--- src/rtl/stack_cpu_controller_if.sv ---
// Bundle between the stack CPU controller, instruction memory
// and the stack/ALU/data-memory datapath.
interface stack_cpu_controller_if #(
  parameter int PC_W = 8,
  parameter int SP_W = 5
);
  logic [11:0]     instr;
  logic [7:0]      stk_top;
  logic            alu_ovf;
  logic [PC_W-1:0] pc;
  logic            stk_push;
  logic            stk_pop;
  logic [1:0]      din_sel;
  logic [7:0]      imm;
  logic [7:0]      mem_addr;
  logic            mem_we;
  logic            opa_load;
  logic            opb_load;
  logic            alu_op;
  logic            error;
  logic [SP_W-1:0] sp_count;

  modport master (
    input  instr, stk_top, alu_ovf,
    output pc, stk_push, stk_pop, din_sel, imm,
    output mem_addr, mem_we, opa_load, opb_load,
    output alu_op, error, sp_count
  );

  modport slave (
    output instr, stk_top, alu_ovf,
    input  pc, stk_push, stk_pop, din_sel, imm,
    input  mem_addr, mem_we, opa_load, opb_load,
    input  alu_op, error, sp_count
  );
endinterface

--- src/rtl/stack_cpu_controller.sv ---
// Multi-cycle sequencer for the 8-bit stack CPU.
// Macro STACK_CPU_OVF_TRAP_EN traps signed ALU overflow into ERROR.
module stack_cpu_controller #(
  parameter int PC_W        = 8,
  parameter int STACK_DEPTH = 16
) (
  input  logic                   clk,
  input  logic                   reset,
  stack_cpu_controller_if.master bus
);
  localparam int SP_W = $clog2(STACK_DEPTH + 1);
  localparam logic [SP_W-1:0] SP_FULL = SP_W'(STACK_DEPTH);

  typedef enum logic [3:0] {
    FETCH,
    DECODE,
    EXEC_PUSHC,
    EXEC_PUSH,
    EXEC_POP,
    EXEC_JUMP,
    EXEC_JZ,
    ALU_B,
    ALU_A,
    ALU_W,
    ERROR
  } state_t;

  state_t          state, state_nx, exec_nx;
  logic [11:0]     ir, ir_nx;
  logic [PC_W-1:0] pc, pc_nx, pc_inc, pc_opd;
  logic [SP_W-1:0] sp, sp_nx, sp_inc, sp_dec;
  logic [3:0]      opcode;
  logic            legal, push_op, pop_op, alu_op2;
  logic            stk_push, stk_pop, mem_we;
  logic            opa_load, opb_load, alu_op;
  logic [1:0]      din_sel;
  logic [7:0]      mem_addr;

  assign opcode  = ir[11:8];
  assign pc_inc  = pc + PC_W'(1);
  assign pc_opd  = PC_W'(ir[7:0]);
  assign sp_inc  = sp + SP_W'(1);
  assign sp_dec  = sp - SP_W'(1);
  assign push_op = (opcode == 4'd0) || (opcode == 4'd1);
  assign pop_op  = (opcode == 4'd2) || (opcode == 4'd4);
  assign alu_op2 = (opcode == 4'd6) || (opcode == 4'd7);
  assign legal   = push_op || pop_op || alu_op2 ||
                   (opcode == 4'd3);

  always_comb begin
    exec_nx = ERROR;
    case (opcode)
      4'd0:    exec_nx = EXEC_PUSHC;
      4'd1:    exec_nx = EXEC_PUSH;
      4'd2:    exec_nx = EXEC_POP;
      4'd3:    exec_nx = EXEC_JUMP;
      4'd4:    exec_nx = EXEC_JZ;
      4'd6,
      4'd7:    exec_nx = ALU_B;
      default: exec_nx = ERROR;
    endcase
  end

  always_ff @(posedge clk or posedge reset) begin
    if (reset) begin
      state <= FETCH;
      ir    <= '0;
      pc    <= '0;
      sp    <= '0;
    end else begin
      state <= state_nx;
      ir    <= ir_nx;
      pc    <= pc_nx;
      sp    <= sp_nx;
    end
  end

  always_comb begin
    state_nx = state;
    ir_nx    = ir;
    pc_nx    = pc;
    sp_nx    = sp;
    stk_push = 1'b0;
    stk_pop  = 1'b0;
    mem_we   = 1'b0;
    opa_load = 1'b0;
    opb_load = 1'b0;
    alu_op   = 1'b0;
    din_sel  = 2'd0;
    mem_addr = 8'h00;
    unique case (state)
      FETCH: begin
        ir_nx    = bus.instr;
        state_nx = DECODE;
      end
      DECODE: begin
        // Conditions are mutually exclusive by opcode class
        unique case (1'b1)
          !legal:                      state_nx = ERROR;
          push_op && (sp == SP_FULL):  state_nx = ERROR;
          pop_op && (sp == '0):        state_nx = ERROR;
          alu_op2 && (sp < SP_W'(2)):  state_nx = ERROR;
          default:                     state_nx = exec_nx;
        endcase
      end
      EXEC_PUSHC: begin
        stk_push = 1'b1;
        sp_nx    = sp_inc;
        pc_nx    = pc_inc;
        state_nx = FETCH;
      end
      EXEC_PUSH: begin
        mem_addr = ir[7:0];
        stk_push = 1'b1;
        din_sel  = 2'd1;
        sp_nx    = sp_inc;
        pc_nx    = pc_inc;
        state_nx = FETCH;
      end
      EXEC_POP: begin
        mem_addr = ir[7:0];
        mem_we   = 1'b1;
        stk_pop  = 1'b1;
        sp_nx    = sp_dec;
        pc_nx    = pc_inc;
        state_nx = FETCH;
      end
      EXEC_JUMP: begin
        pc_nx    = pc_opd;
        state_nx = FETCH;
      end
      EXEC_JZ: begin
        stk_pop  = 1'b1;
        sp_nx    = sp_dec;
        pc_nx    = (bus.stk_top == 8'h00) ? pc_opd : pc_inc;
        state_nx = FETCH;
      end
      ALU_B: begin
        opb_load = 1'b1;
        stk_pop  = 1'b1;
        sp_nx    = sp_dec;
        state_nx = ALU_A;
      end
      ALU_A: begin
        opa_load = 1'b1;
        stk_pop  = 1'b1;
        sp_nx    = sp_dec;
        state_nx = ALU_W;
      end
      ALU_W: begin
        stk_push = 1'b1;
        din_sel  = 2'd2;
        alu_op   = opcode[0];
        sp_nx    = sp_inc;
`ifdef STACK_CPU_OVF_TRAP_EN
        if (bus.alu_ovf) begin
          state_nx = ERROR;
        end else begin
          pc_nx    = pc_inc;
          state_nx = FETCH;
        end
`else
        pc_nx    = pc_inc;
        state_nx = FETCH;
`endif
      end
      ERROR: begin
        state_nx = ERROR;
      end
      default: begin
        state_nx = FETCH;
      end
    endcase
  end

`ifndef STACK_CPU_OVF_TRAP_EN
  logic unused_ovf;
  assign unused_ovf = bus.alu_ovf;
`endif

  assign bus.pc       = pc;
  assign bus.imm      = ir[7:0];
  assign bus.sp_count = sp;
  assign bus.error    = (state == ERROR);
  assign bus.stk_push = stk_push;
  assign bus.stk_pop  = stk_pop;
  assign bus.din_sel  = din_sel;
  assign bus.mem_addr = mem_addr;
  assign bus.mem_we   = mem_we;
  assign bus.opa_load = opa_load;
  assign bus.opb_load = opb_load;
  assign bus.alu_op   = alu_op;
endmodule

--- src/flat_wrapper.sv ---
// flat-port wrapper written by rule: the top's interface ports become plain ports
module stack_cpu_controller_flat 
#(
  parameter int PC_W        = 8,
  parameter int STACK_DEPTH = 16
)
  (clk, reset, bus_instr, bus_stk_top, bus_alu_ovf, bus_pc, bus_stk_push, bus_stk_pop, bus_din_sel, bus_imm, bus_mem_addr, bus_mem_we, bus_opa_load, bus_opb_load, bus_alu_op, bus_error, bus_sp_count);
  stack_cpu_controller_if #(.PC_W(PC_W), .SP_W((5))) bus_i ();
  input  logic clk;
  input  logic reset;
  input wire logic [$bits(bus_i.instr)-1:0] bus_instr;
  input wire logic [$bits(bus_i.stk_top)-1:0] bus_stk_top;
  input wire logic [$bits(bus_i.alu_ovf)-1:0] bus_alu_ovf;
  output wire logic [$bits(bus_i.pc)-1:0] bus_pc;
  output wire logic [$bits(bus_i.stk_push)-1:0] bus_stk_push;
  output wire logic [$bits(bus_i.stk_pop)-1:0] bus_stk_pop;
  output wire logic [$bits(bus_i.din_sel)-1:0] bus_din_sel;
  output wire logic [$bits(bus_i.imm)-1:0] bus_imm;
  output wire logic [$bits(bus_i.mem_addr)-1:0] bus_mem_addr;
  output wire logic [$bits(bus_i.mem_we)-1:0] bus_mem_we;
  output wire logic [$bits(bus_i.opa_load)-1:0] bus_opa_load;
  output wire logic [$bits(bus_i.opb_load)-1:0] bus_opb_load;
  output wire logic [$bits(bus_i.alu_op)-1:0] bus_alu_op;
  output wire logic [$bits(bus_i.error)-1:0] bus_error;
  output wire logic [$bits(bus_i.sp_count)-1:0] bus_sp_count;
  assign bus_i.instr = bus_instr;
  assign bus_i.stk_top = bus_stk_top;
  assign bus_i.alu_ovf = bus_alu_ovf;
  assign bus_pc = bus_i.pc;
  assign bus_stk_push = bus_i.stk_push;
  assign bus_stk_pop = bus_i.stk_pop;
  assign bus_din_sel = bus_i.din_sel;
  assign bus_imm = bus_i.imm;
  assign bus_mem_addr = bus_i.mem_addr;
  assign bus_mem_we = bus_i.mem_we;
  assign bus_opa_load = bus_i.opa_load;
  assign bus_opb_load = bus_i.opb_load;
  assign bus_alu_op = bus_i.alu_op;
  assign bus_error = bus_i.error;
  assign bus_sp_count = bus_i.sp_count;
  stack_cpu_controller #(.PC_W(PC_W), .STACK_DEPTH(STACK_DEPTH)) u_core (.clk(clk), .reset(reset), .bus(bus_i));
endmodule
--- config.mk ---
export PLATFORM = ihp-sg13g2
export DESIGN_NAME = stack_cpu_controller_flat
export DESIGN_NICKNAME = d
export VERILOG_FILES = /design/src/rtl/stack_cpu_controller_if.sv /design/src/rtl/stack_cpu_controller.sv /design/src/flat_wrapper.sv
export SDC_FILE = /design/constraint.sdc
export NUM_CORES = 1
export LEC_CHECK = 0
export CORE_MARGIN = 20
export CORE_UTILIZATION = 55
export CTS_BUF_LIST = sg13g2_buf_16
export DETAILED_ROUTE_END_ITERATION = 8
export DONT_BUFFER_PORTS = 1
export PLACE_DENSITY_LB_ADDON = 0.08
export SKIP_LAST_GASP = 1
export SLEW_MARGIN = 25
export SYNTH_ARGS = -nofsm -noshare
export SYNTH_HDL_FRONTEND = slang
export SYNTH_SLANG_ARGS = --single-unit
--- constraint.sdc ---
create_clock -name clk -period 2.22 [get_ports clk]
set_input_delay 0.111 -clock clk [delete_from_list [all_inputs] [get_ports clk]]
set_output_delay 0.111 -clock clk [all_outputs]
set_load 0.02 [all_outputs]
==> results.ini, run 1 <==
[run_status]
status = completed

[clock_tree]
h-tree-depth = 3
cts_tree = built
cts_resized = 0
cts_hold_buf = 0
clockBufferDepth = 2
cts_root_buf = buf_16
cts_setup_buffers = 0
insertion_delay_ps = 160
cts_buffers = 9
cts_sinks = 29
clk_pin_slew_ps = 20

[pwr]
ir_drop_mv = 5.52
p_leak_uw = 0.147
powerDensity_nw_per_um2 = 843

[timing]
fin_crit_sh = 0.676
maxSlewHeadroom = 0.864
max_freq_mhz = 667
final_hold_viol_count = 0
drv_fanout = 0
min_period_ps = 1500
setup_viol = 0
finalMaxSlewViolations = 0
skew_ps = 1.17
rsz0062_at_grt = no
worst_pin_slew_ps = 341
setup_tns_ps = 0
setup_ws_ps = 720

[layout]
nets = 234
nFillCells = 289
syn_to_final_growth_pct = 7.19
drive_above_1_share = 0.104
antennaDiodeCount = 0

[global_routing]
grt_pass1_vias = 1366
grtUsageTotal = 0.0658
grt_pass1_wl_mm = 9.63
antenna_found_initial = 0
grt_max_degree = 9
grt_overflow = 0

[critical_path]
critPathArrivalTime_ps = 1530
crit_top_cell = buf_1
r2r_slack_ps = 720
worstSetupEndpointType = register
cp_max_fo = 8
critPathLaunchType = register
path_cells = buf_1 > nand2b_2 > or4_1 > nand2_2 > buf_1 > mux2_1 > a22oi_1
required_ps = 2250
crit_slowest_cell = or4_1
slowest_delay_ps = 310
critPathKind = reg -> reg

[die]
fp.dieH_um = 118
initial_utilization = 0.596
io_pins = 61
die_w_um = 118
core_area_um2 = 5550
rows = 19
die_area_um2 = 13800
tap_cells = 0

[synth]
ys_top_cells_by_count = 29 x dfrbpq_1, 18 x inv_1, 18 x o21ai_1
synth_compound_gate_area_share = 0.134
synth_area_leader_cell = dfrbpq_1
synth-simple-area-share = 0.240
avgSynthCellArea_um2 = 16.3
synth_cell_types = 32
synth_most_common_cell = dfrbpq_1
yosys.area_share.xor_xnor = 0.0220
synthMuxAreaShare = 0.0549
yosysTopAreaCellShare = 0.430
synth_area_leaders = dfrbpq_1 43%, mux2_1 5.5%, o21ai_1 4.9%, buf_16 4.1%, nor2_1 3.3%
synth_area_um2 = 3310
yosysWarnings = 1
synth_comb_area_leader = simple AND/OR/NAND/NOR gates
syn_inst = 203
synth_seq_cells = 29
synth_flop_cell = dfrbpq_1
ys_seq_area_frac = 0.430
syn-num-nets = 226

[run]
cap_violations = 0

[route]
wl_per_cell_um = 29.9
metal2Wirelength_mm = 3.20
finalWirelength_mm = 6.34
drc = 0
vias = 1359
detail-route-antenna-nets = 0
dr_wl_metal4_um = 97
wl_metal3_mm = 3.04
viasPerCell = 6.41
first_iter_violations = 118
dr.pass1.iters = 4

[place]
numPortBuffers = 0
dp_slack_ps = 748
hpwlAfterDp_mm = 5.05
place.gp.congestion = 0.588

[worst_hold_path]
worstHoldPathType = in -> reg

[cell type report]
| type | instances | area, um^2 | area share |
|---|---|---|---|
| clock buffers | 9 | 408 | 0.115 |
| clock inverters | 3 | 16.3 | 0.00461 |
| inverters | 18 | 98.0 | 0.0276 |
| multi-input cells | 138 | 1490 | 0.421 |
| flip-flops and latches | 29 | 1420 | 0.401 |
| repair buffers | 15 | 109 | 0.0307 |
[worst max-delay path: cells and delay by family, from the launching register on]
kind,cells,cell delay [ps]
muxes,1,210
buffers and inverters,2,320
DFF,1,210
and+or+nand+nor,3,560
AOI/OAI and AO/OA,1,80
[path summary, 6_finish.rpt]
| kind | startpoint | cells past startpoint | end |
|---|---|---|---|
| max | u_core.state[0] | 7 | u_core.bus.pc[2] |
| min | bus_instr[1] | 2 | u_core.ir[1] |
| max reg2reg | u_core.state[0] | 7 | u_core.bus.pc[2] |
| min reg2reg | u_core.ir[11] | 1 | u_core.ir[11] |
| max in group asynchronous | reset | 3 | u_core.ir[9] |
| min in group asynchronous | reset | 1 | u_core.ir[2] |
[report_power, final]
part / internal (uW) / switching [uW]
sequential: 1080 / 288
combinational: 356 / 484
clock: 591 / 194
total: 2020 / 966
[metal layers]
layer	part of all wire	global-route usage
Metal5	0	0
Metal2	0.51	0.159
Metal4	0.015	0
Metal3	0.48	0.110
[state kept, by name (all words and copies together), names as in the netlist]
name,flops
u_core.bus.pc,8
u_core.bus.sp_count,5
u_core.ir,12
u_core.state,4
[layout by cell type (no fill, tap or decap)]
cell type  netlist  routed
inv_1           18      21
nor4_1           2       2
or2_1            2       2
nand3b_1         5       5
nand2_2          7       7
nand2b_1         4       4
nand4_1          1       1
buf_16           3       9
and3_1           1       1
o21ai_1         18      18
nor3_1           9       9
buf_1            9      15
nor2b_1          4       4
nand3_1          3       3
mux2_1          10      10
or4_1            3       3
and2_1          11      11
a22oi_1          7       7
a21o_1           4       4
nand2_1          4       4
and4_1           3       3
dfrbpq_1        29      29
nor4_2           1       1
xnor2_1          5       5
nand2b_2         2       2
a21oi_1          9       9
nor2_2           3       3
a221oi_1         5       5
nor2_1          15      15
[logic make-up after synthesis]
logic type / after synthesis
muxes: 10
DFF: 29
and+or+nand+nor: 80
AOI/OAI and AO/OA: 43
buffers and inverters: 36
xor gates and xnor gates: 5
[through the flow]
stage	total power, uW	utilization	instance area, um^2	hold WS (ps)	instances
2_1_floorplan	2140	-	3310	200	203
3_3_place_gp	2180	0.562	3120	202	200
3_5_place_dp	2210	0.562	3120	204	200
4_1_cts	3010	0.638	3540	32.8	212
5_1_grt	3150	0.638	3540	39.8	212
6_report	2990	0.638	3540	42.6	212
(Power assumes the default switching activity.)
==> run 2: changes to the inputs <==
--- a/config.mk
+++ b/config.mk
@@ -5,6 +5,7 @@
 export SDC_FILE = /design/constraint.sdc
 export NUM_CORES = 1
 export LEC_CHECK = 0
+export ABC_AREA = 1
 export CORE_MARGIN = 20
 export CORE_UTILIZATION = 55
 export CTS_BUF_LIST = sg13g2_buf_16
==> constraint.sdc (replaced) <==
create_clock -name clk -period 1.4 [get_ports clk]
set_input_delay 0.07 -clock clk [delete_from_list [all_inputs] [get_ports clk]]
set_output_delay 0.07 -clock clk [all_outputs]
set_load 0.02 [all_outputs]
==> run 2 against run 1 <==
Sequential power up 51%. Area after synthesis down 3.0%. Worst setup slack got worse by 600 ps. First-iteration DRC count down 39%. Clock skew grew 0.78 ps. Total power increased by 57%. Clock-buffer cell count unchanged. Global-route usage increased by 0.71 points. Non-clock buffer count is 1 lower.
==> results.ini, run 2 <==
[route]
dr.pass1.iters = 4  ; unchanged
viasPerCell = 6.03  ; -5.9%
detail-route-antenna-nets = 0  ; unchanged
drc = 0  ; unchanged
finalWirelength_mm = 6.81  ; +7.5%
vias = 1593  ; +17%
wl_per_cell_um = 25.8  ; -14%
first_iter_violations = 72  ; -39%

[global_routing]
grt_pass1_wl_mm = 11.0  ; +14%
grt_overflow = 0  ; unchanged
grtUsageTotal = 0.0729  ; +0.00707
antenna_found_initial = 0  ; unchanged
grt_pass1_vias = 1637  ; +20%
grt_max_degree = 9  ; unchanged

[layout]
final_cell_mix = 47 x nor2_1, 46 x nand2_1, 29 x inv_1, 29 x dfrbpq_1, 24 x a21oi_1
final_common_cell = nor2_1
antennaDiodeCount = 0  ; unchanged
syn_to_final_growth_pct = 14.1
final_area_um2 = 3660  ; +3.3%
nFillCells = 277  ; -4.2%
multi_input_area_um2 = 1540  ; +3.3%
ff_latch_area_um2 = 1420  ; unchanged
nets = 286  ; +22%
utilization = 0.672  ; +0.0338
drive_above_1_share = 0.0909  ; -0.0129
largest_reg_flops = 12  ; unchanged
max_flop_register = u_core.ir

[clock_tree]
cts_tree = built
cts_resized = 0  ; unchanged
clk_pin_slew_ps = 20  ; about the same
cts_setup_buffers = 0  ; unchanged
cts_buffers = 9  ; unchanged
cts_sinks = 29  ; unchanged
h-tree-depth = 3  ; unchanged
cts_root_buf = buf_16
clockBufferDepth = 2  ; unchanged
cts_hold_buf = 0  ; unchanged
insertion_delay_ps = 160  ; about the same

[place]
placed_area_um2 = 3240  ; +3.8%
hpwlAfterDp_mm = 5.34  ; +5.8%
dp_slack_ps = 192  ; -556 ps
numPortBuffers = 0  ; unchanged
place.gp.congestion = 0.577  ; -1.9%

[critical_path]
worstSetupEndpointType = output pin
r2r_start = u_core.state[1]
worstSetupPathDepth = 5  ; -2
crit_family = simple AND/OR/NAND/NOR gates
ff2ff_path_depth = 9  ; +2
cp_max_fo = 8  ; unchanged
path_cells = nor2_1 > nand3_1 > inv_1 > nor2_1 > nor2_1
crit_slowest_cell = nor2_1
required_ps = 1330  ; -920 ps
critPathKind = reg -> out
critPathLaunchType = register
cp_num_buf_inv = 1  ; -1
r2r_slack_ps = 140  ; -580 ps
slowest_delay_ps = 240  ; -70 ps
critical_path.startpoint = u_core.state[2]
crit_top_cell = nor2_1
critPathArrivalTime_ps = 1210  ; -320 ps

[worst_hold_path]
hp-start = bus_instr[2]
worstHoldPathType = in -> reg
hold_depth = 2  ; unchanged

[timing]
worst_pin_slew_ps = 364  ; +23.2 ps
final_hold_viol_count = 0  ; unchanged
min_period_ps = 1280
maxSlewHeadroom = 0.855  ; -0.00927
setup_viol = 0  ; unchanged
skew_ps = 1.95  ; +0.782 ps
rsz0062_at_grt = yes
finalMaxSlewViolations = 0  ; unchanged
drv_fanout = 0  ; unchanged
fin_crit_sh = 0.918
setup_tns_ps = 0  ; unchanged
setup_ws_ps = 115  ; -605 ps
max_freq_mhz = 778

[die]
initial_utilization = 0.589  ; -0.00668
tap_cells = 0  ; unchanged
core_area_um2 = 5450  ; -1.9%
die_w_um = 116  ; -0.99%
io_pins = 61  ; unchanged
fp.dieH_um = 116  ; -0.99%
die_area_um2 = 13500  ; -2.0%
rows = 19  ; unchanged

[synth]
syn-num-nets = 271  ; +20%
synth_area_leader_cell = dfrbpq_1
synth_most_common_cell = nor2_1
yosysTopAreaCellShare = 0.443  ; +0.0131
synth_area_leaders = dfrbpq_1 44%, nor2_1 11%, nand2_1 10%, a21oi_1 6.8%, nand3_1 5.7%
synth_seq_cells = 29  ; unchanged
synth_area_um2 = 3210  ; -3.0%
ys_top_cells_by_count = 47 x nor2_1, 46 x nand2_1, 29 x dfrbpq_1
yosysWarnings = 1  ; unchanged
synth_flop_cell = dfrbpq_1
ys_seq_area_frac = 0.443  ; +0.0131
avgSynthCellArea_um2 = 12.9  ; -21%
syn_inst = 248  ; +22%
synth_cell_types = 22  ; -31%

[run_status]
status = completed

[pwr]
ir_drop_mv = 8.75  ; +59%
p_leak_uw = 0.135  ; -8.3%
powerDensity_nw_per_um2 = 1280  ; +52%

[run]
cap_violations = 0  ; unchanged

-- run 2: per-stage QoR --
stage / std cells / hold WS (ps) / total power [uW]
after detailed placement: 252 / 189 / 3420
after floorplan: 248 / 184 / 3080
after global placement: 252 / 186 / 3350
final: 264 / 29.1 / 4680
after CTS: 264 / 23.5 / 4710
after global routing: 264 / 20.9 / 4960
-- run 2: area by class of cell --
class,count,share of cell area
inverter,30,0.0476
clock buffer,9,0.111
timing repair buffer,14,0.0278
clock inverter,3,0.00446
multi-input combinational,179,0.421
sequential,29,0.388
-- run 2: logic make-up after synthesis --
group	share of synthesized area
buffers and inverters	0.0769
and+or+nand+nor	0.356
DFF	0.443
AOI/OAI and AO/OA	0.0837
xor gates and xnor gates	0.0407
-- run 2: path summary, 6_finish.rpt --
kind                                    end
max                         bus_mem_addr[6]
min                            u_core.ir[2]
max reg2reg                u_core.bus.pc[6]
min reg2reg                   u_core.ir[11]
max in group asynchronous      u_core.ir[3]
min in group asynchronous  u_core.bus.pc[2]
-- run 2: routing by layer --
metal,vias to the layer above,GRT usage,routed length [um]
Metal2,722,0.181,3310
Metal1,832,-,-
Metal4,0,0,220
Metal3,39,0.118,3270
Metal5,-,0,0
-- run 2: power breakdown --
| part | internal, uW | switching (uW) |
|---|---|---|
| Combinational | 446 | 915 |
| Sequential | 1670 | 390 |
| Clock | 937 | 319 |
-- run 2: worst register-to-register path: stages, from the launching register on --
cell and delay (ps):
dfrbpq_1 250, inv_2 80, nand2_2 70, nor2_2 90
a21oi_2 150, nand2_2 160, inv_2 100, buf_1 120
nand2_1 60, nand2_1 60
==> run 3: changes to the inputs <==
--- a/config.mk
+++ b/config.mk
@@ -6,6 +6,7 @@
 export NUM_CORES = 1
 export LEC_CHECK = 0
 export ABC_AREA = 1
+export CORE_ASPECT_RATIO = 1.4
 export CORE_MARGIN = 20
 export CORE_UTILIZATION = 55
 export CTS_BUF_LIST = sg13g2_buf_16
==> run 3 against run 2 <==
Die area grew 0.64%. Combinational power is essentially flat. Via count grew 0.50%. Clock-buffer cell count is the same. Wire length shrank 1.9%. Register-to-register slack gained 100 ps. Clock skew shrank 0.72 ps. Cell count grew 0.76%. Total power is essentially flat. Worst setup slack lost 3.2 ps. Fmax shrank 0.25%.
==> results.ini, run 3 (synthesized netlist as in run 2, its figures left out) <==
[run_status]
status = completed

[clock_tree]
insertion_delay_ps = 160  ; about the same
clockBufferDepth = 2  ; unchanged
cts_buffers = 9  ; unchanged
cts_resized = 0  ; unchanged
clk_pin_slew_ps = 20  ; about the same
cts_sinks = 29  ; unchanged
cts_setup_buffers = 0  ; unchanged
h-tree-depth = 3  ; unchanged
cts_root_buf = buf_16
cts_hold_buf = 0  ; unchanged
cts_tree = built

[timing]
hold_ws_ps = 28.0  ; -1.18 ps
worst_pin_slew_ps = 355  ; -8.90 ps
maxSlewHeadroom = 0.858  ; +0.00355
final_hold_viol_count = 0  ; unchanged
fin_crit_sh = 0.920  ; +0.00232
setup_viol = 0  ; unchanged
min_period_ps = 1290  ; +3.25 ps
skew_ps = 1.23  ; -0.719 ps
rsz0062_at_grt = yes
setup_ws_ps = 112  ; -3.25 ps
max_freq_mhz = 776  ; -0.25%
finalMaxSlewViolations = 0  ; unchanged
drv_fanout = 0  ; unchanged

[global_routing]
grtUsagemetal3 = 0.0867  ; -0.0315
grt_pass1_vias = 1520  ; -7.1%
grt_pass1_wl_mm = 10.5  ; -4.3%
grtUsagemetal4 = 0  ; unchanged
grt_util_metal2 = 0.219  ; +0.0383
antenna_found_initial = 0  ; unchanged
grt_overflow = 0  ; unchanged
grt_max_degree = 9  ; unchanged
grtUsageTotal = 0.0723  ; -0.000647
top_usage_layer = Metal2

[critical_path]
crit_slowest_cell = nor2_1
crit_top_cell = nor2_1
cp_max_fo = 8  ; unchanged
critPathLaunchType = register
critPathArrivalTime_ps = 1220  ; about the same
required_ps = 1330  ; about the same
worstSetupEndpointType = output pin
slowest_delay_ps = 230  ; about the same
critPathKind = reg -> out
path_cells = nor2_1 > nand3_1 > inv_1 > nor2_1 > nor2_1

[place]
numPortBuffers = 0  ; unchanged
hpwlAfterDp_mm = 5.51  ; +3.2%
place.gp.congestion = 0.511  ; -11%
dp_slack_ps = 220  ; +28.3 ps

[layout]
final_cell_mix = 47 x nor2_1, 46 x nand2_1, 29 x inv_1, 29 x dfrbpq_1, 24 x a21oi_1
max_flop_register = u_core.ir
drive_above_1_share = 0.0902  ; -0.000684
nets = 288  ; +0.70%
antennaDiodeCount = 0  ; unchanged
largest_reg_flops = 12  ; unchanged
final_common_cell = nor2_1
utilization = 0.657  ; -0.0149
syn_to_final_growth_pct = 14.6

[run]
cap_violations = 0  ; unchanged

[route]
dr.pass1.iters = 4  ; unchanged
vias = 1601  ; +0.50%
first_iter_violations = 98  ; +36%
wl_per_cell_um = 25.1  ; -2.6%
finalWirelength_mm = 6.68  ; -1.9%
viasPerCell = 6.02  ; -0.25%
detail-route-antenna-nets = 0  ; unchanged
drc = 0  ; unchanged

[die]
tap_cells = 0  ; unchanged
die_area_um2 = 13600  ; +0.64%
initial_utilization = 0.574  ; -0.0153
die_w_um = 105  ; -10%
fp.dieH_um = 130  ; +12%
core_area_um2 = 5590  ; +2.7%
rows = 23  ; +4
io_pins = 61  ; unchanged

[pwr]
p_sw_frac = 0.347  ; -0.000673
p_int_uw = 3060  ; +0.16%
p_total_uw = 4680  ; about the same
p_leak_uw = 0.142  ; +5.4%
seq_power_share = 0.444  ; +0.004
combinationalPowerShare = 0.289  ; -0.002
powerDensity_nw_per_um2 = 1270  ; -0.34%
ir_drop_mv = 21.3  ; +140%
clkPwrFrac = 0.267  ; -0.002
p_switching_uw = 1620  ; -0.14%

[worst_hold_path]
worstHoldPathType = in -> reg

-- run 3: cell types whose count changed in the layout (fill, tap and decap cells not counted), sizes merged --
cell / previous run / this run
buf: 23 / 25
-- run 3: routing by layer --
layer / share of wire / wire, um / vias to the layer above
Metal3: 0.36 / 2400 / 42
Metal4: 0.030 / 200 / 0
Metal2: 0.61 / 4080 / 717
Metal1: - / - / 842
Metal5: 0 / 0 / -
-- run 3: through the flow --
step	instances	cell area, um^2	setup TNS [ps]
6_report	266	3680	0
5_1_grt	266	3680	-24.4
4_1_cts	266	3680	0
3_5_place_dp	254	3250	0
3_3_place_gp	254	3250	0
2_1_floorplan	248	3210	0
-- run 3: final timing paths --
path | startpoint | endpoint | slack (ps) | cells past startpoint
min reg2reg | u_core.ir[10] | u_core.ir[10] | 320 | 2
min | bus_instr[9] | u_core.ir[9] | 30 | 2
min in group asynchronous | reset | u_core.ir[8] | 190 | 1
max reg2reg | u_core.state[2] | u_core.bus.pc[7] | 240 | 8
max | u_core.state[2] | bus_mem_addr[7] | 110 | 5
max in group asynchronous | reset | u_core.state[1] | 910 | 2
-- run 3: power groups by stage --
stage | clock [uW] | combinational (uW) | sequential (uW)
after floorplan | 0 | 1160 | 1930
after global placement | 0 | 1300 | 2090
after detailed placement | 0 | 1350 | 2100
after CTS | 1260 | 1360 | 2090
after global routing | 1290 | 1550 | 2130
final | 1250 | 1350 | 2080
-- run 3: area by class of cell --
| class | count | area, um^2 |
|---|---|---|
| repair buffers | 16 | 116 |
| multi-input cells | 179 | 1540 |
| flip-flops and latches | 29 | 1420 |
| clock buffers | 9 | 408 |
| fillers | 293 | 1920 |
| clock inverters | 3 | 16.3 |
| inverters | 30 | 174 |
-- run 3: worst max-delay path: cells and delay by family, from the launching register on --
| kind | cells | cell delay (ps) |
|---|---|---|
| AND/OR/NAND/NOR | 4 | 700 |
| flip-flops | 1 | 220 |
| buffers and inverters | 1 | 140 |
